**src/rtl/batch_engine_ctrl_pkg.sv**
```systemverilog
// batch_ctrl_pkg: shared types and helpers for the batch engine controller.
//
// Contents:
//   state_t      - 3-bit controller state encoding
//   clamp_items  - folds a requested item count into the legal 1..max range
package batch_ctrl_pkg;

    typedef enum logic [2:0] {
        IDLE     = 3'd0,
        ARM      = 3'd1,
        START    = 3'd2,
        WAIT_ENG = 3'd3,
        WRITE    = 3'd4,
        SHIFT    = 3'd5,
        ERR      = 3'd6
    } state_t;

    // A zero request still runs one item; oversize requests saturate.
    function automatic int unsigned clamp_items(input int unsigned n,
                                                input int unsigned max_items);
        if (n == 0) begin
            return 1;
        end else if (n > max_items) begin
            return max_items;
        end else begin
            return n;
        end
    endfunction

endpackage

```
**src/rtl/batch_engine_ctrl_if.sv**
```systemverilog
// batch_engine_ctrl_if: user, engine and write-port signals of the batch
// engine controller, bundled so the controller takes a single bus port.
//
// Parameter: CNT_W - width of n_items / item_idx
// Modports:
//   master - the controller (drives ld, ui_reg_ld, eng_start, sh_en, wr_req,
//            done, busy, item_idx, timeout_err)
//   slave  - the surrounding user/engine/write logic (drives start, n_items,
//            eng_done, wr_ack)
interface batch_engine_ctrl_if #(
    parameter int CNT_W = 3
);

    logic             start;
    logic [CNT_W-1:0] n_items;
    logic             eng_done;
    logic             wr_ack;
    logic             ld;
    logic             ui_reg_ld;
    logic             eng_start;
    logic             sh_en;
    logic             wr_req;
    logic             done;
    logic             busy;
    logic [CNT_W-1:0] item_idx;
    logic             timeout_err;

    modport master (
        input  start, n_items, eng_done, wr_ack,
        output ld, ui_reg_ld, eng_start, sh_en, wr_req, done, busy,
               item_idx, timeout_err
    );

    modport slave (
        output start, n_items, eng_done, wr_ack,
        input  ld, ui_reg_ld, eng_start, sh_en, wr_req, done, busy,
               item_idx, timeout_err
    );

endinterface

```
**src/rtl/batch_engine_ctrl_eng_watchdog.sv**
```systemverilog
// eng_watchdog: counts cycles spent waiting on the engine and flags the
// cycle on which the wait reaches TIMEOUT_CYC.
//
// Ports:
//   clk, rst - clock, asynchronous active-high reset
//   clear    - restart the count (asserted the cycle before waiting begins)
//   en       - count this cycle (asserted while waiting on the engine)
//   expired  - this enabled cycle is the TIMEOUT_CYC-th waiting cycle
module eng_watchdog #(
    parameter int TIMEOUT_CYC = 1024
) (
    input  logic clk,
    input  logic rst,
    input  logic clear,
    input  logic en,
    output logic expired
);

    localparam int CW = $clog2(TIMEOUT_CYC + 1);

    logic [CW-1:0] cnt;

    // Count saturates at the limit so a long stall never wraps around.
    always_ff @(posedge clk or posedge rst) begin
        if (rst) begin
            cnt <= '0;
        end else if (clear) begin
            cnt <= '0;
        end else if (en && (cnt != CW'(TIMEOUT_CYC))) begin
            cnt <= cnt + 1'b1;
        end
    end

    // cnt holds the number of waiting cycles already completed, so the
    // limit is hit on the cycle where cnt is one short of it.
    assign expired = en && (cnt == CW'(TIMEOUT_CYC - 1));

endmodule

```
**src/rtl/batch_engine_ctrl.sv**
```systemverilog
// batch_engine_ctrl: sequences the load -> compute -> write -> shift
// datapath once per item for a user-programmed batch length.
//
// Optional feature macro: ENG_TIMEOUT_EN
//   defined   - engine watchdog; a stall of TIMEOUT_CYC cycles in WAIT_ENG
//               enters ERR and raises the sticky timeout_err
//   undefined - WAIT_ENG waits indefinitely, timeout_err is tied low
//
// Ports:
//   clk       - clock, rising edge
//   rst       - asynchronous, active-high reset
//   bus       - batch_engine_ctrl_if.master:
//     in : start (level, batch begins on release), n_items (sampled on
//          IDLE->ARM), eng_done (WAIT_ENG only), wr_ack (WRITE only)
//     out: ld, ui_reg_ld, eng_start, sh_en, wr_req, done, busy, item_idx,
//          timeout_err
module batch_engine_ctrl
    import batch_ctrl_pkg::*;
#(
    parameter int MAX_ITEMS   = 4,
    parameter int CNT_W       = $clog2(MAX_ITEMS) + 1,
    parameter int TIMEOUT_CYC = 1024
) (
    input  logic                   clk,
    input  logic                   rst,
    batch_engine_ctrl_if.master    bus
);

    state_t           ps;
    state_t           ns;
    logic [CNT_W-1:0] n_latched;
    logic [CNT_W-1:0] item_idx_q;
    logic             last_item;
    logic             wd_expired;

    logic             ld_c;
    logic             ui_reg_ld_c;
    logic             eng_start_c;
    logic             sh_en_c;
    logic             wr_req_c;
    logic             done_c;
    logic             timeout_err_c;

    assign last_item = (item_idx_q == (n_latched - 1'b1));

`ifdef ENG_TIMEOUT_EN
    // START is the only way into WAIT_ENG, so it doubles as the clear.
    eng_watchdog #(
        .TIMEOUT_CYC (TIMEOUT_CYC)
    ) u_eng_watchdog (
        .clk     (clk),
        .rst     (rst),
        .clear   (ps == START),
        .en      (ps == WAIT_ENG),
        .expired (wd_expired)
    );
`else
    // No watchdog: the expression is constant zero but still references
    // TIMEOUT_CYC so both builds share one parameter list.
    assign wd_expired = 1'b0 && (TIMEOUT_CYC > 0);
`endif

    // State register.
    always_ff @(posedge clk or posedge rst) begin
        if (rst) begin
            ps <= IDLE;
        end else begin
            ps <= ns;
        end
    end

    // Batch length and progress index. The count is latched once on the
    // IDLE->ARM edge; item_idx keeps its final value in IDLE for software.
    always_ff @(posedge clk or posedge rst) begin
        if (rst) begin
            n_latched  <= CNT_W'(1);
            item_idx_q <= '0;
        end else begin
            if ((ps == IDLE) && bus.start) begin
                n_latched  <= CNT_W'(clamp_items(32'(bus.n_items), MAX_ITEMS));
                item_idx_q <= '0;
            end else if ((ps == WRITE) && bus.wr_ack && !last_item) begin
                item_idx_q <= item_idx_q + 1'b1;
            end
        end
    end

    // Next-state logic. Each state looks only at its own input, so stray
    // eng_done / wr_ack / start pulses elsewhere have no effect.
    always_comb begin
        ns = ps;
        case (ps)
            IDLE: begin
                if (bus.start) begin
                    ns = ARM;
                end
            end
            ARM: begin
                if (!bus.start) begin
                    ns = START;
                end
            end
            START: begin
                ns = WAIT_ENG;
            end
            WAIT_ENG: begin
                if (bus.eng_done) begin
                    ns = WRITE;
                end else if (wd_expired) begin
                    ns = ERR;
                end
            end
            WRITE: begin
                if (bus.wr_ack) begin
                    ns = last_item ? IDLE : SHIFT;
                end
            end
            SHIFT: begin
                ns = START;
            end
            ERR: begin
                if (bus.start) begin
                    ns = IDLE;
                end
            end
            default: begin
                ns = IDLE;
            end
        endcase
    end

    // Moore output decode.
    always_comb begin
        ld_c          = 1'b0;
        ui_reg_ld_c   = 1'b0;
        eng_start_c   = 1'b0;
        sh_en_c       = 1'b0;
        wr_req_c      = 1'b0;
        done_c        = 1'b0;
        timeout_err_c = 1'b0;
        case (ps)
            IDLE: begin
                done_c = 1'b1;
            end
            ARM: begin
                ld_c        = 1'b1;
                ui_reg_ld_c = 1'b1;
            end
            START: begin
                eng_start_c = 1'b1;
            end
            WRITE: begin
                wr_req_c = 1'b1;
            end
            SHIFT: begin
                sh_en_c = 1'b1;
            end
            ERR: begin
`ifdef ENG_TIMEOUT_EN
                timeout_err_c = 1'b1;
`endif
            end
            default: begin
                done_c = 1'b0;
            end
        endcase
    end

    assign bus.ld          = ld_c;
    assign bus.ui_reg_ld   = ui_reg_ld_c;
    assign bus.eng_start   = eng_start_c;
    assign bus.sh_en       = sh_en_c;
    assign bus.wr_req      = wr_req_c;
    assign bus.done        = done_c;
    assign bus.timeout_err = timeout_err_c;
    assign bus.busy        = !done_c && !timeout_err_c;
    assign bus.item_idx    = item_idx_q;

endmodule

```
**src/flat_wrapper.sv**
```systemverilog
// flat-port wrapper written by rule: the top's interface ports become plain ports
module batch_engine_ctrl_flat import batch_ctrl_pkg::*;
#(
    parameter int MAX_ITEMS   = 4,
    parameter int CNT_W       = $clog2(MAX_ITEMS) + 1,
    parameter int TIMEOUT_CYC = 1024
)
  (clk, rst, bus_start, bus_n_items, bus_eng_done, bus_wr_ack, bus_ld, bus_ui_reg_ld, bus_eng_start, bus_sh_en, bus_wr_req, bus_done, bus_busy, bus_item_idx, bus_timeout_err);
  batch_engine_ctrl_if #(.CNT_W(CNT_W)) bus_i ();
  input  logic clk;
  input  logic rst;
  input wire logic [$bits(bus_i.start)-1:0] bus_start;
  input wire logic [$bits(bus_i.n_items)-1:0] bus_n_items;
  input wire logic [$bits(bus_i.eng_done)-1:0] bus_eng_done;
  input wire logic [$bits(bus_i.wr_ack)-1:0] bus_wr_ack;
  output wire logic [$bits(bus_i.ld)-1:0] bus_ld;
  output wire logic [$bits(bus_i.ui_reg_ld)-1:0] bus_ui_reg_ld;
  output wire logic [$bits(bus_i.eng_start)-1:0] bus_eng_start;
  output wire logic [$bits(bus_i.sh_en)-1:0] bus_sh_en;
  output wire logic [$bits(bus_i.wr_req)-1:0] bus_wr_req;
  output wire logic [$bits(bus_i.done)-1:0] bus_done;
  output wire logic [$bits(bus_i.busy)-1:0] bus_busy;
  output wire logic [$bits(bus_i.item_idx)-1:0] bus_item_idx;
  output wire logic [$bits(bus_i.timeout_err)-1:0] bus_timeout_err;
  assign bus_i.start = bus_start;
  assign bus_i.n_items = bus_n_items;
  assign bus_i.eng_done = bus_eng_done;
  assign bus_i.wr_ack = bus_wr_ack;
  assign bus_ld = bus_i.ld;
  assign bus_ui_reg_ld = bus_i.ui_reg_ld;
  assign bus_eng_start = bus_i.eng_start;
  assign bus_sh_en = bus_i.sh_en;
  assign bus_wr_req = bus_i.wr_req;
  assign bus_done = bus_i.done;
  assign bus_busy = bus_i.busy;
  assign bus_item_idx = bus_i.item_idx;
  assign bus_timeout_err = bus_i.timeout_err;
  batch_engine_ctrl #(.MAX_ITEMS(MAX_ITEMS), .CNT_W(CNT_W), .TIMEOUT_CYC(TIMEOUT_CYC)) u_core (.clk(clk), .rst(rst), .bus(bus_i));
endmodule
```
**config.mk**
```make
export PLATFORM = ihp-sg13g2
export DESIGN_NAME = batch_engine_ctrl_flat
export DESIGN_NICKNAME = d
export VERILOG_FILES = /design/src/rtl/batch_engine_ctrl_pkg.sv /design/src/rtl/batch_engine_ctrl_if.sv /design/src/rtl/batch_engine_ctrl_eng_watchdog.sv /design/src/rtl/batch_engine_ctrl.sv /design/src/flat_wrapper.sv
export SDC_FILE = /design/constraint.sdc
export NUM_CORES = 1
export LEC_CHECK = 0
export BUFFER_PORTS_ARGS = -buffer_cell sg13g2_buf_1
export CAP_MARGIN = 20
export CORE_AREA = 22 22 85 88
export CTS_CLUSTER_DIAMETER = 50
export DETAILED_ROUTE_END_ITERATION = 12
export DIE_AREA = 0 0 107 110
export MAX_ROUTING_LAYER = Metal4
export PLACE_DENSITY = 0.46
export SLEW_MARGIN = 5
export SYNTH_ARGS = -nofsm -noshare
export SYNTH_HDL_FRONTEND = slang
export SYNTH_SLANG_ARGS = --single-unit
```
**constraint.sdc**
```tcl
create_clock -name clk -period 3.1 [get_ports clk]
set_clock_uncertainty 0.15 [all_clocks]
set_input_delay 0 -clock clk [delete_from_list [all_inputs] [get_ports clk]]
set_output_delay 0 -clock clk [all_outputs]
set_load 0.02 [all_outputs]
```
==> summary.txt, run 1 <==
Setup path
  • Crit Path Max Fanout: 8
  • Critical path class: flip-flop to flip-flop
  • Worst EP required: 2.99 ns
  • Critical Path Start Type: flip-flop
  • WP data arrival: 1.70 ns
  • CP endpoint kind: flip-flop

Power and ir drop
  • Power Density: 376.5 nW/um^2
  • Share of power burned in registers: 48.7%
  • Tot Pwr: 509.0 uW
  • Clk pwr share: 8.7%
  • P_leak: 172.9 nW
  • Psw: 183.6 uW
  • Switch share: 36.08%
  • Worst vdd ir: 0.002901 V
  • P_int: 325.2 uW
  • Comb pwr share: 42.6%

Global route
  • Routing usage on Metal3: 4.777%
  • Maximum number of pins on one net before global-route repair: 9
  • Vias in the first global route: 621
  • Grt ovf: 0
  • Metal2 global-route usage: 6.985%
  • Metal4 GRT Util: 0%
  • Total Routing Usage GR: 3.995%
  • Busiest layer in global routing: Metal2
  • Initial antenna violation count: 0
  • Global-route wire length before repair: 3729 um

STA
  • Final TNS setup: 0 ns
  • Max-slew violations: 0
  • Setup-failing EPs final: 0
  • Slew headroom: 80.97%
  • Max Freq: 553.3 MHz
  • Min Tclk post-route: 1.807 ns
  • Setup ws final: 1.293 ns
  • Hold_ws: 0.009290 ns
  • Worst-Margin Slew: 0.4772 ns
  • RSZ-0062 raised after global routing: false
  • Final Hold Viols: 0
  • Pins over their fanout limit: 0
  • Period utilization: 58.30%

Final layout
  • Fillers: 282
  • Cell Count, Final, Fillers Out: 106
  • Nets: 115
  • Ant. Diodes: 0
  • Fraction of layout cells with a size suffix above 1: 7.547%
  • Area occupied by multi-input gates: 547.9 um^2
  • P&R area growth vs syn: 22.94%
  • Commonest non-fill, non-tap cell in the layout: buf_1
  • Post-route cell area: 1352 um^2
  • Most frequent cells in the layout: 21 x buf_1, 12 x nand2_1, 11 x o21ai_1
  • FF/Latch Area: 440.9 um^2
  • Fin util: 33.45%

Clock tree
  • Clk sinks: 9
  • CTS tree: built
  • H-tree levels: 1
  • Setup Buffers After CTS: 0
  • Clk root buf: buf_2
  • Post-cts gate resize count: 0
  • Clock slew seen by the registers of the worst setup and hold paths: 0.05 ns
  • Total CTS buffers: 3
  • Clock Tree Buf Depth: 2
  • Clock Latency Late Sink: 0.15 ns

Synthesis
  • Synth cell types: 28
  • Post-synthesis mux area share: 1.650%
  • Post-synthesis compound-gate area fraction: 17.49%
  • Seq/Total Area, Yosys: 40.10%
  • Yosys top cell area share: 40.10%
  • Post-synthesis instance total: 79
  • Post-synthesis net count: 87
  • Post-Syn Area: 1100 um^2
  • Main synth FF type: dfrbpq_1
  • Post-synthesis xor/xnor area fraction: 1.320%
  • Synthesized flop and latch total: 9
  • Area contributors post-synth: dfrbpq_1 40%, o21ai_1 9.1%, nand2_1 7.9%
  • Largest family of logic cells by synthesized area: simple AND/OR/NAND/NOR gates
  • Area leader, netlist: dfrbpq_1
  • Yosys warns: 1
  • Syn avg cell area: 13.92 um^2
  • Simple-gate share of the synthesized area: 29.37%

Placed design
  • Dpl ws: 1.676 ns
  • Placed insts: 94
  • Placed Area: 1188 um^2
  • GP Congestion: 0.6433
  • IO buf count: 17
  • HPWL Detailed: 1701 um

Floorplan
  • Die H: 110 um
  • # rows: 17
  • Placeable Area: 4041 um^2
  • N_taps: 0
  • IO Pins: 19
  • Die Width: 107 um
  • Full die area: 11770 um^2
  • Starting Density: 27.21%

Drt
  • Pre-Repair DR Iteration Count: 4
  • Vias: 600
  • DRC Markers: 0
  • Antenna Nets Post-Route: 0
  • DR vias/cell: 5.660
  • Initial DRC count: 27
  • DR WL/cell: 21.39 um
  • Routed WL: 2267 um

Min path
  • HP Class: input pin to flip-flop

Outcome
  • Status: complete, no violations

Job
  • Max cap viols: 0
## cell families (layout without fill, tap and decap cells)
family,Yosys count,count (layout)
and+or+nand+nor,35,35
muxes,1,1
DFF,9,9
other,1,1
AOI/OAI and AO/OA,19,19
buffers and inverters,13,40
xor gates and xnor gates,1,1
## registers in the layout, indices dropped and copies added (netlist names)
name / flops
u_core.ps: 3
u_core.n_latched: 3
u_core.bus.item_idx: 3
## final timing paths
check	from	to	slack, ns	cells after the start
max in group asynchronous	rst	u_core.bus.item_idx[1]	2.22	4
min	bus_start	u_core.ps[1]	0.009	4
max reg2reg	u_core.bus.item_idx[2]	u_core.ps[2]	1.29	6
min in group asynchronous	rst	u_core.ps[1]	0.32	3
max	u_core.bus.item_idx[2]	u_core.ps[2]	1.29	6
min reg2reg	u_core.bus.item_idx[2]	u_core.bus.item_idx[2]	0.18	1
## power by group through the flow
stage	combinational, mW	sequential [mW]	clock, mW
6_report	0.217	0.248	0.0444
5_1_grt	0.241	0.253	0.0523
4_1_cts	0.218	0.250	0.0475
3_5_place_dp	0.203	0.253	0
3_3_place_gp	0.204	0.252	0
2_1_floorplan	0.172	0.242	0
## worst max-delay path, cell delays in order (launching register included)
cell           delay (ns)
dfrbpq_1             0.23
xor2_1               0.17
nor2_1               0.06
a221oi_1             0.42
a22oi_1              0.17
o21ai_1              0.11
dlygate4sd3_1        0.38
## Yosys cell counts, types with 3 or more instances
master / count
nand2_1: 12
inv_1: 6
buf_1: 3
nor2_1: 3
nor3_1: 5
dfrbpq_1: 9
a21o_1: 3
o21ai_1: 11
## routing by layer
metal   share of wire, %  routed length [um]  vias up
Metal1                 -                   -      325
Metal2                52                1184      269
Metal3                47                1058        6
Metal4               1.1                  24        0
Metal5                 0                   0        -
## layout make-up
| class | instances | share of cell area [%] |
|---|---|---|
| Timing Repair Buffer | 29 | 20.94 |
| Clock inverter | 1 | 0.4027 |
| Inverter | 7 | 2.953 |
| Clock buffer | 3 | 2.013 |
| Multi-Input combinational cell | 56 | 40.54 |
| Sequential cell | 9 | 32.62 |
| Tie cell | 1 | 0.5369 |
## repair_timing
action	CTS	global route
hold buffers	8	0
setup endpoints to repair	0	0
hold endpoints to repair	9	0
Note: power is estimated with default switching activity, not from simulation.
==> inputs of run 2 (changes only) <==
==> constraint.sdc (replaced) <==
create_clock -name clk -period 1.7 [get_ports clk]
set_clock_uncertainty 0.15 [all_clocks]
set_input_delay 0 -clock clk [delete_from_list [all_inputs] [get_ports clk]]
set_output_delay 0 -clock clk [all_outputs]
set_load 0.02 [all_outputs]
==> summary.txt, run 2 (synthesized netlist as in run 1, its figures left out) <==
STA
  • Max-slew violations: 0 (unchanged)
  • Worst-Margin Slew: 0.4825 ns (+0.005290 ns)
  • Max Freq: 703.4 MHz (+27%)
  • Final Hold Viols: 0 (unchanged)
  • Min Tclk post-route: 1.422 ns (-0.3858 ns)
  • Final TNS setup: 0 ns (unchanged)
  • Setup-failing EPs final: 0 (unchanged)
  • Period utilization: 83.62% (+25 points)
  • Slew headroom: 80.76% (-0.21 points)
  • RSZ-0062 raised after global routing: false
  • Pins over their fanout limit: 0 (unchanged)

Setup path
  • CP endpoint kind: flip-flop
  • Worst Setup SP: u_core.bus.item_idx[2]
  • Critical Path Start Type: flip-flop
  • Crit Path Max Fanout: 8 (unchanged)
  • Worst EP required: 1.58 ns (-1.41 ns)
  • WP data arrival: 1.30 ns (-0.40 ns)
  • R2r startpoint: u_core.bus.item_idx[2]
  • Critical path class: flip-flop to flip-flop

Drt
  • DR WL/cell: 21.11 um (-1.3%)
  • Detail Route Metal4 WL: 14 um (-42%)
  • Antenna Nets Post-Route: 0 (unchanged)
  • WL Metal3: 1055 um (-0.28%)
  • Routed WL: 2217 um (-2.2%)
  • Wl on Metal2: 1147 um (-3.1%)
  • Pre-Repair DR Iteration Count: 2 (-2)
  • Vias: 598 (-0.33%)
  • Initial DRC count: 23 (-15%)
  • DR vias/cell: 5.695 (+0.62%)
  • DRC Markers: 0 (unchanged)

Floorplan
  • N_taps: 0 (unchanged)
  • Die Width: 107 um (unchanged)
  • Die H: 110 um (unchanged)
  • Full die area: 11770 um^2 (unchanged)
  • IO Pins: 19 (unchanged)
  • # rows: 17 (unchanged)
  • Placeable Area: 4041 um^2 (unchanged)
  • Starting Density: 27.21% (unchanged)

Power and ir drop
  • Worst vdd ir: 0.004992 V (+72%)
  • P_leak: 172.1 nW (-0.47%)
  • Power Density: 683.5 nW/um^2 (+82%)

Global route
  • Global-route wire length before repair: 3679 um (-1.3%)
  • Total Routing Usage GR: 3.982% (-0.012 points)
  • Grt ovf: 0 (unchanged)
  • Maximum number of pins on one net before global-route repair: 9 (unchanged)
  • Initial antenna violation count: 0 (unchanged)
  • Vias in the first global route: 626 (+0.81%)

Final layout
  • Cell Count, Final, Fillers Out: 105 (-0.94%)
  • Most frequent cells in the layout: 21 x buf_1, 12 x nand2_1, 11 x o21ai_1
  • Commonest non-fill, non-tap cell in the layout: buf_1
  • P&R area growth vs syn: 21.45%
  • Ant. Diodes: 0 (unchanged)
  • Nets: 114 (-0.87%)
  • Fraction of layout cells with a size suffix above 1: 7.619% (+0.072 points)

Placed design
  • IO buf count: 17 (unchanged)
  • GP Congestion: 0.6434 (about the same)
  • Placed insts: 94 (unchanged)
  • HPWL Detailed: 1705 um (+0.25%)

Outcome
  • Status: complete, no violations

Clock tree
  • Hold_buf cts: 7 (-1)
  • Clock Tree Buf Depth: 2 (unchanged)
  • Setup Buffers After CTS: 0 (unchanged)
  • Clock Latency Late Sink: 0.15 ns (about the same)
  • Post-cts gate resize count: 0 (unchanged)
  • Total CTS buffers: 3 (unchanged)
  • Clk root buf: buf_2
  • CTS tree: built
  • H-tree levels: 1 (unchanged)
  • Clk sinks: 9 (unchanged)
  • Clock slew seen by the registers of the worst setup and hold paths: 0.05 ns (about the same)

Job
  • Max cap viols: 0 (unchanged)

Min path
  • Hold path start: bus_start
  • HP Class: input pin to flip-flop
[run 2: cell count changes in the layout (fill, tap and decap cells not counted)]
cell | previous run | this run
dlygate4sd3_1 | 8 | 7
[run 2: worst paths after layout]
| kind | to | slack (ns) | cells past startpoint |
|---|---|---|---|
| max | u_core.ps[2] | 0.28 | 5 |
| min | u_core.ps[1] | 0.008 | 4 |
| max reg2reg | u_core.ps[2] | 0.28 | 5 |
| min reg2reg | u_core.bus.item_idx[2] | 0.17 | 1 |
| max in group asynchronous | u_core.bus.item_idx[1] | 0.82 | 4 |
| min in group asynchronous | u_core.ps[1] | 0.32 | 3 |
[run 2: cell type report]
class | instances | area (um^2)
inverters | 7 | 39.92
fillers | 282 | 2705
repair buffers | 28 | 266.7
clock inverters | 1 | 5.443
clock buffers | 3 | 27.22
flip-flops and latches | 9 | 440.9
tie cells | 1 | 7.258
multi-input cells | 56 | 547.9
[run 2: metrics by stage]
stage / power (mW) / utilization (%) / hold slack, ns / setup WS [ns] / instance area [um^2]
5_1_grt: 0.9781 / 33.05 / 0.01309 / 0.1645 / 1335
3_5_place_dp: 0.8304 / 29.41 / 0.03795 / 0.2979 / 1188
6_report: 0.9127 / 33.05 / 0.007664 / 0.2784 / 1335
3_3_place_gp: 0.8315 / 29.41 / 0.03105 / 0.3269 / 1188
2_1_floorplan: 0.7537 / - / -0.04204 / 0.5412 / 1100
4_1_cts: 0.9234 / 33.05 / 0.004035 / 0.2758 / 1335
[run 2: routing by layer]
| layer | global-route usage (%) | share of wire [%] |
|---|---|---|
| Metal5 | - | 0 |
| Metal4 | 0 | 0.63 |
| Metal3 | 4.586 | 48 |
| Metal2 | 7.190 | 52 |
[run 2: power by group]
group          switching [mW]  internal, mW  total [mW]
clock network          0.0438        0.0368      0.0807
logic                   0.234         0.145       0.379
registers              0.0544         0.398       0.453
[run 2: worst max-delay path, stage by stage (launching register included)]
cell and delay (ns):
dfrbpq_1 0.22, xor2_1 0.17, nor2_1 0.06, a221oi_1 0.43
a22oi_1 0.18, o21ai_1 0.10
==> inputs of run 3 (changes only) <==
--- a/config.mk
+++ b/config.mk
@@ -12,7 +12,7 @@
 export DETAILED_ROUTE_END_ITERATION = 12
 export DIE_AREA = 0 0 107 110
 export MAX_ROUTING_LAYER = Metal4
-export PLACE_DENSITY = 0.46
+export PLACE_DENSITY = 0.47
 export SLEW_MARGIN = 5
 export SYNTH_ARGS = -nofsm -noshare
 export SYNTH_HDL_FRONTEND = slang
==> constraint.sdc (replaced) <==
create_clock -name clk -period 1.2 [get_ports clk]
set_clock_uncertainty 0.15 [all_clocks]
set_input_delay 0 -clock clk [delete_from_list [all_inputs] [get_ports clk]]
set_output_delay 0 -clock clk [all_outputs]
set_load 0.02 [all_outputs]
==> summary.txt, run 3 (synthesized netlist as in run 1, its figures left out) <==
Drt
  • Vias: 598 (unchanged)
  • DR WL/cell: 20.18 um (-4.4%)
  • Initial DRC count: 33 (+43%)
  • DR vias/cell: 5.436 (-4.5%)
  • Antenna Nets Post-Route: 0 (unchanged)
  • DRC Markers: 0 (unchanged)
  • Pre-Repair DR Iteration Count: 4 (+2)
  • Routed WL: 2220 um (+0.14%)

Final layout
  • Most frequent cells in the layout: 26 x buf_1, 12 x nand2_1, 11 x o21ai_1
  • P&R area growth vs syn: 24.59%
  • Ant. Diodes: 0 (unchanged)
  • Nets: 119 (+4.4%)
  • Fillers: 286 (+1.4%)
  • Commonest non-fill, non-tap cell in the layout: buf_1
  • Post-route cell area: 1370 um^2 (+2.6%)
  • Fraction of layout cells with a size suffix above 1: 10.91% (+3.3 points)
  • Cell Count, Final, Fillers Out: 110 (+4.8%)

Global route
  • Global-route wire length before repair: 3902 um (+6.1%)
  • Initial antenna violation count: 0 (unchanged)
  • Grt ovf: 0 (unchanged)
  • Maximum number of pins on one net before global-route repair: 9 (unchanged)
  • Vias in the first global route: 659 (+5.3%)
  • Total Routing Usage GR: 4.194% (+0.21 points)

Outcome
  • Status: complete, no violations

Setup path
  • Worst-path cell chain: xor2_1 > nor2_1 > a221oi_1 > buf_2 > a22oi_1 > o21ai_1
  • Crit Path Max Fanout: 8 (unchanged)
  • Critical path buffers and inverters: 1 (+1)
  • CP endpoint kind: flip-flop
  • Critical Path Start Type: flip-flop
  • Critical path class: flip-flop to flip-flop
  • Crit-path max cell delay: 0.20 ns (-0.23 ns)
  • Worst EP required: 1.08 ns (-0.50 ns)
  • Top Family by Delay on Critical Path: compound AO/OA/AOI/OAI gates
  • CP max stage cell: dfrbpq_1
  • WP data arrival: 1.01 ns (-0.29 ns)

STA
  • RSZ-0062 raised after global routing: true
  • Min Tclk post-route: 1.127 ns (-0.2946 ns)
  • Pins over their fanout limit: 0 (unchanged)
  • Period utilization: 93.92% (+10 points)
  • Worst-Margin Slew: 0.1643 ns (-0.3182 ns)
  • Final TNS setup: 0 ns (unchanged)
  • Setup-failing EPs final: 0 (unchanged)
  • Slew headroom: 93.45% (+13 points)
  • Hold_ws: 0.001471 ns (-0.006193 ns)
  • Final Hold Viols: 0 (unchanged)
  • Max-slew violations: 0 (unchanged)
  • Max Freq: 887.3 MHz (+26%)

Floorplan
  • Placeable Area: 4041 um^2 (unchanged)
  • Die H: 110 um (unchanged)
  • N_taps: 0 (unchanged)
  • Starting Density: 27.21% (unchanged)
  • Die Width: 107 um (unchanged)
  • # rows: 17 (unchanged)
  • IO Pins: 19 (unchanged)
  • Full die area: 11770 um^2 (unchanged)

Power and ir drop
  • Power Density: 964.7 nW/um^2 (+41%)
  • P_leak: 169.5 nW (-1.5%)
  • Share of power burned in registers: 48.6% (-1.0 points)
  • Worst vdd ir: 0.006425 V (+29%)
  • Comb pwr share: 42.6% (+1.1 points)
  • Clk pwr share: 8.8% (about the same)
  • P_int: 844.3 uW (+46%)
  • Switch share: 36.10% (-0.34 points)
  • Psw: 477.1 uW (+43%)

Placed design
  • HPWL Detailed: 1814 um (+6.4%)
  • IO buf count: 17 (unchanged)
  • Placed Area: 1225 um^2 (+3.1%)
  • Placed insts: 99 (+5.3%)
  • GP Congestion: 0.6333 (-1.6%)

Clock tree
  • Clock Latency Late Sink: 0.15 ns (about the same)
  • Clk root buf: buf_2
  • H-tree levels: 1 (unchanged)
  • CTS tree: built
  • Total CTS buffers: 3 (unchanged)
  • Clock slew seen by the registers of the worst setup and hold paths: 0.06 ns (about the same)
  • Clk sinks: 9 (unchanged)
  • Clock Tree Buf Depth: 2 (unchanged)

Min path
  • HP Class: input pin to flip-flop

Job
  • Max cap viols: 0 (unchanged)
==> run 3: final cells by class <==
class | count | area [um^2] | share of cell area [%]
clock buffers | 3 | 27.22 | 1.987
clock inverters | 1 | 5.443 | 0.3974
inverters | 7 | 39.92 | 2.914
multi-input cells | 56 | 547.9 | 40.00
flip-flops and latches | 9 | 446.3 | 32.58
tie cells | 1 | 7.258 | 0.5298
repair buffers | 33 | 295.7 | 21.59
==> run 3: repair_timing <==
action	CTS	global route
gates resized for setup	0	4
setup endpoints to repair	0	5
hold endpoints to repair	5	0
hold buffers	6	0
setup buffers	0	1
==> run 3: worst paths after layout <==
check,from,endpoint,slack [ns],depth (start not counted)
max,u_core.n_latched[2],u_core.ps[2],0.07,6
min,bus_start,u_core.n_latched[1],0.001,3
max reg2reg,u_core.n_latched[2],u_core.ps[2],0.07,6
min reg2reg,u_core.n_latched[1],u_core.n_latched[1],0.17,2
max in group asynchronous,rst,u_core.bus.item_idx[1],0.71,3
min in group asynchronous,rst,u_core.bus.item_idx[2],0.01,2
==> run 3: stage by stage <==
stage          util [%]  total power, mW  setup slack, ns
2_1_floorplan         -            1.068          0.04118
6_report          33.90            1.322          0.07298
3_3_place_gp      30.31            1.187          0.04078
5_1_grt           33.90            1.434         -0.01674
3_5_place_dp      30.31            1.193        -0.004487
4_1_cts           33.54            1.320         0.002087
==> run 3: layer usage <==
metal	track usage, %	wire length (um)
Metal5	-	0
Metal2	7.108	1138
Metal4	0.1634	34
Metal3	5.064	1047
==> run 3: worst register-to-register path: cells and delay by family (launching register included) <==
kind,cells,stage delay (ns)
AND/OR/NAND/NOR,1,0.06
buffers and inverters,1,0.15
AO/OA/AOI/OAI,3,0.30
XOR/XNOR,1,0.15
flip-flops,1,0.20
==> run 3: power by group through the flow <==
stage                     combinational (mW)  clock, mW  sequential [mW]
final                                  0.563      0.116            0.643
after global routing                   0.648      0.132            0.654
after CTS                              0.562      0.120            0.638
after detailed placement               0.549          0            0.644
after global placement                 0.542          0            0.645
after floorplan                        0.444          0            0.624
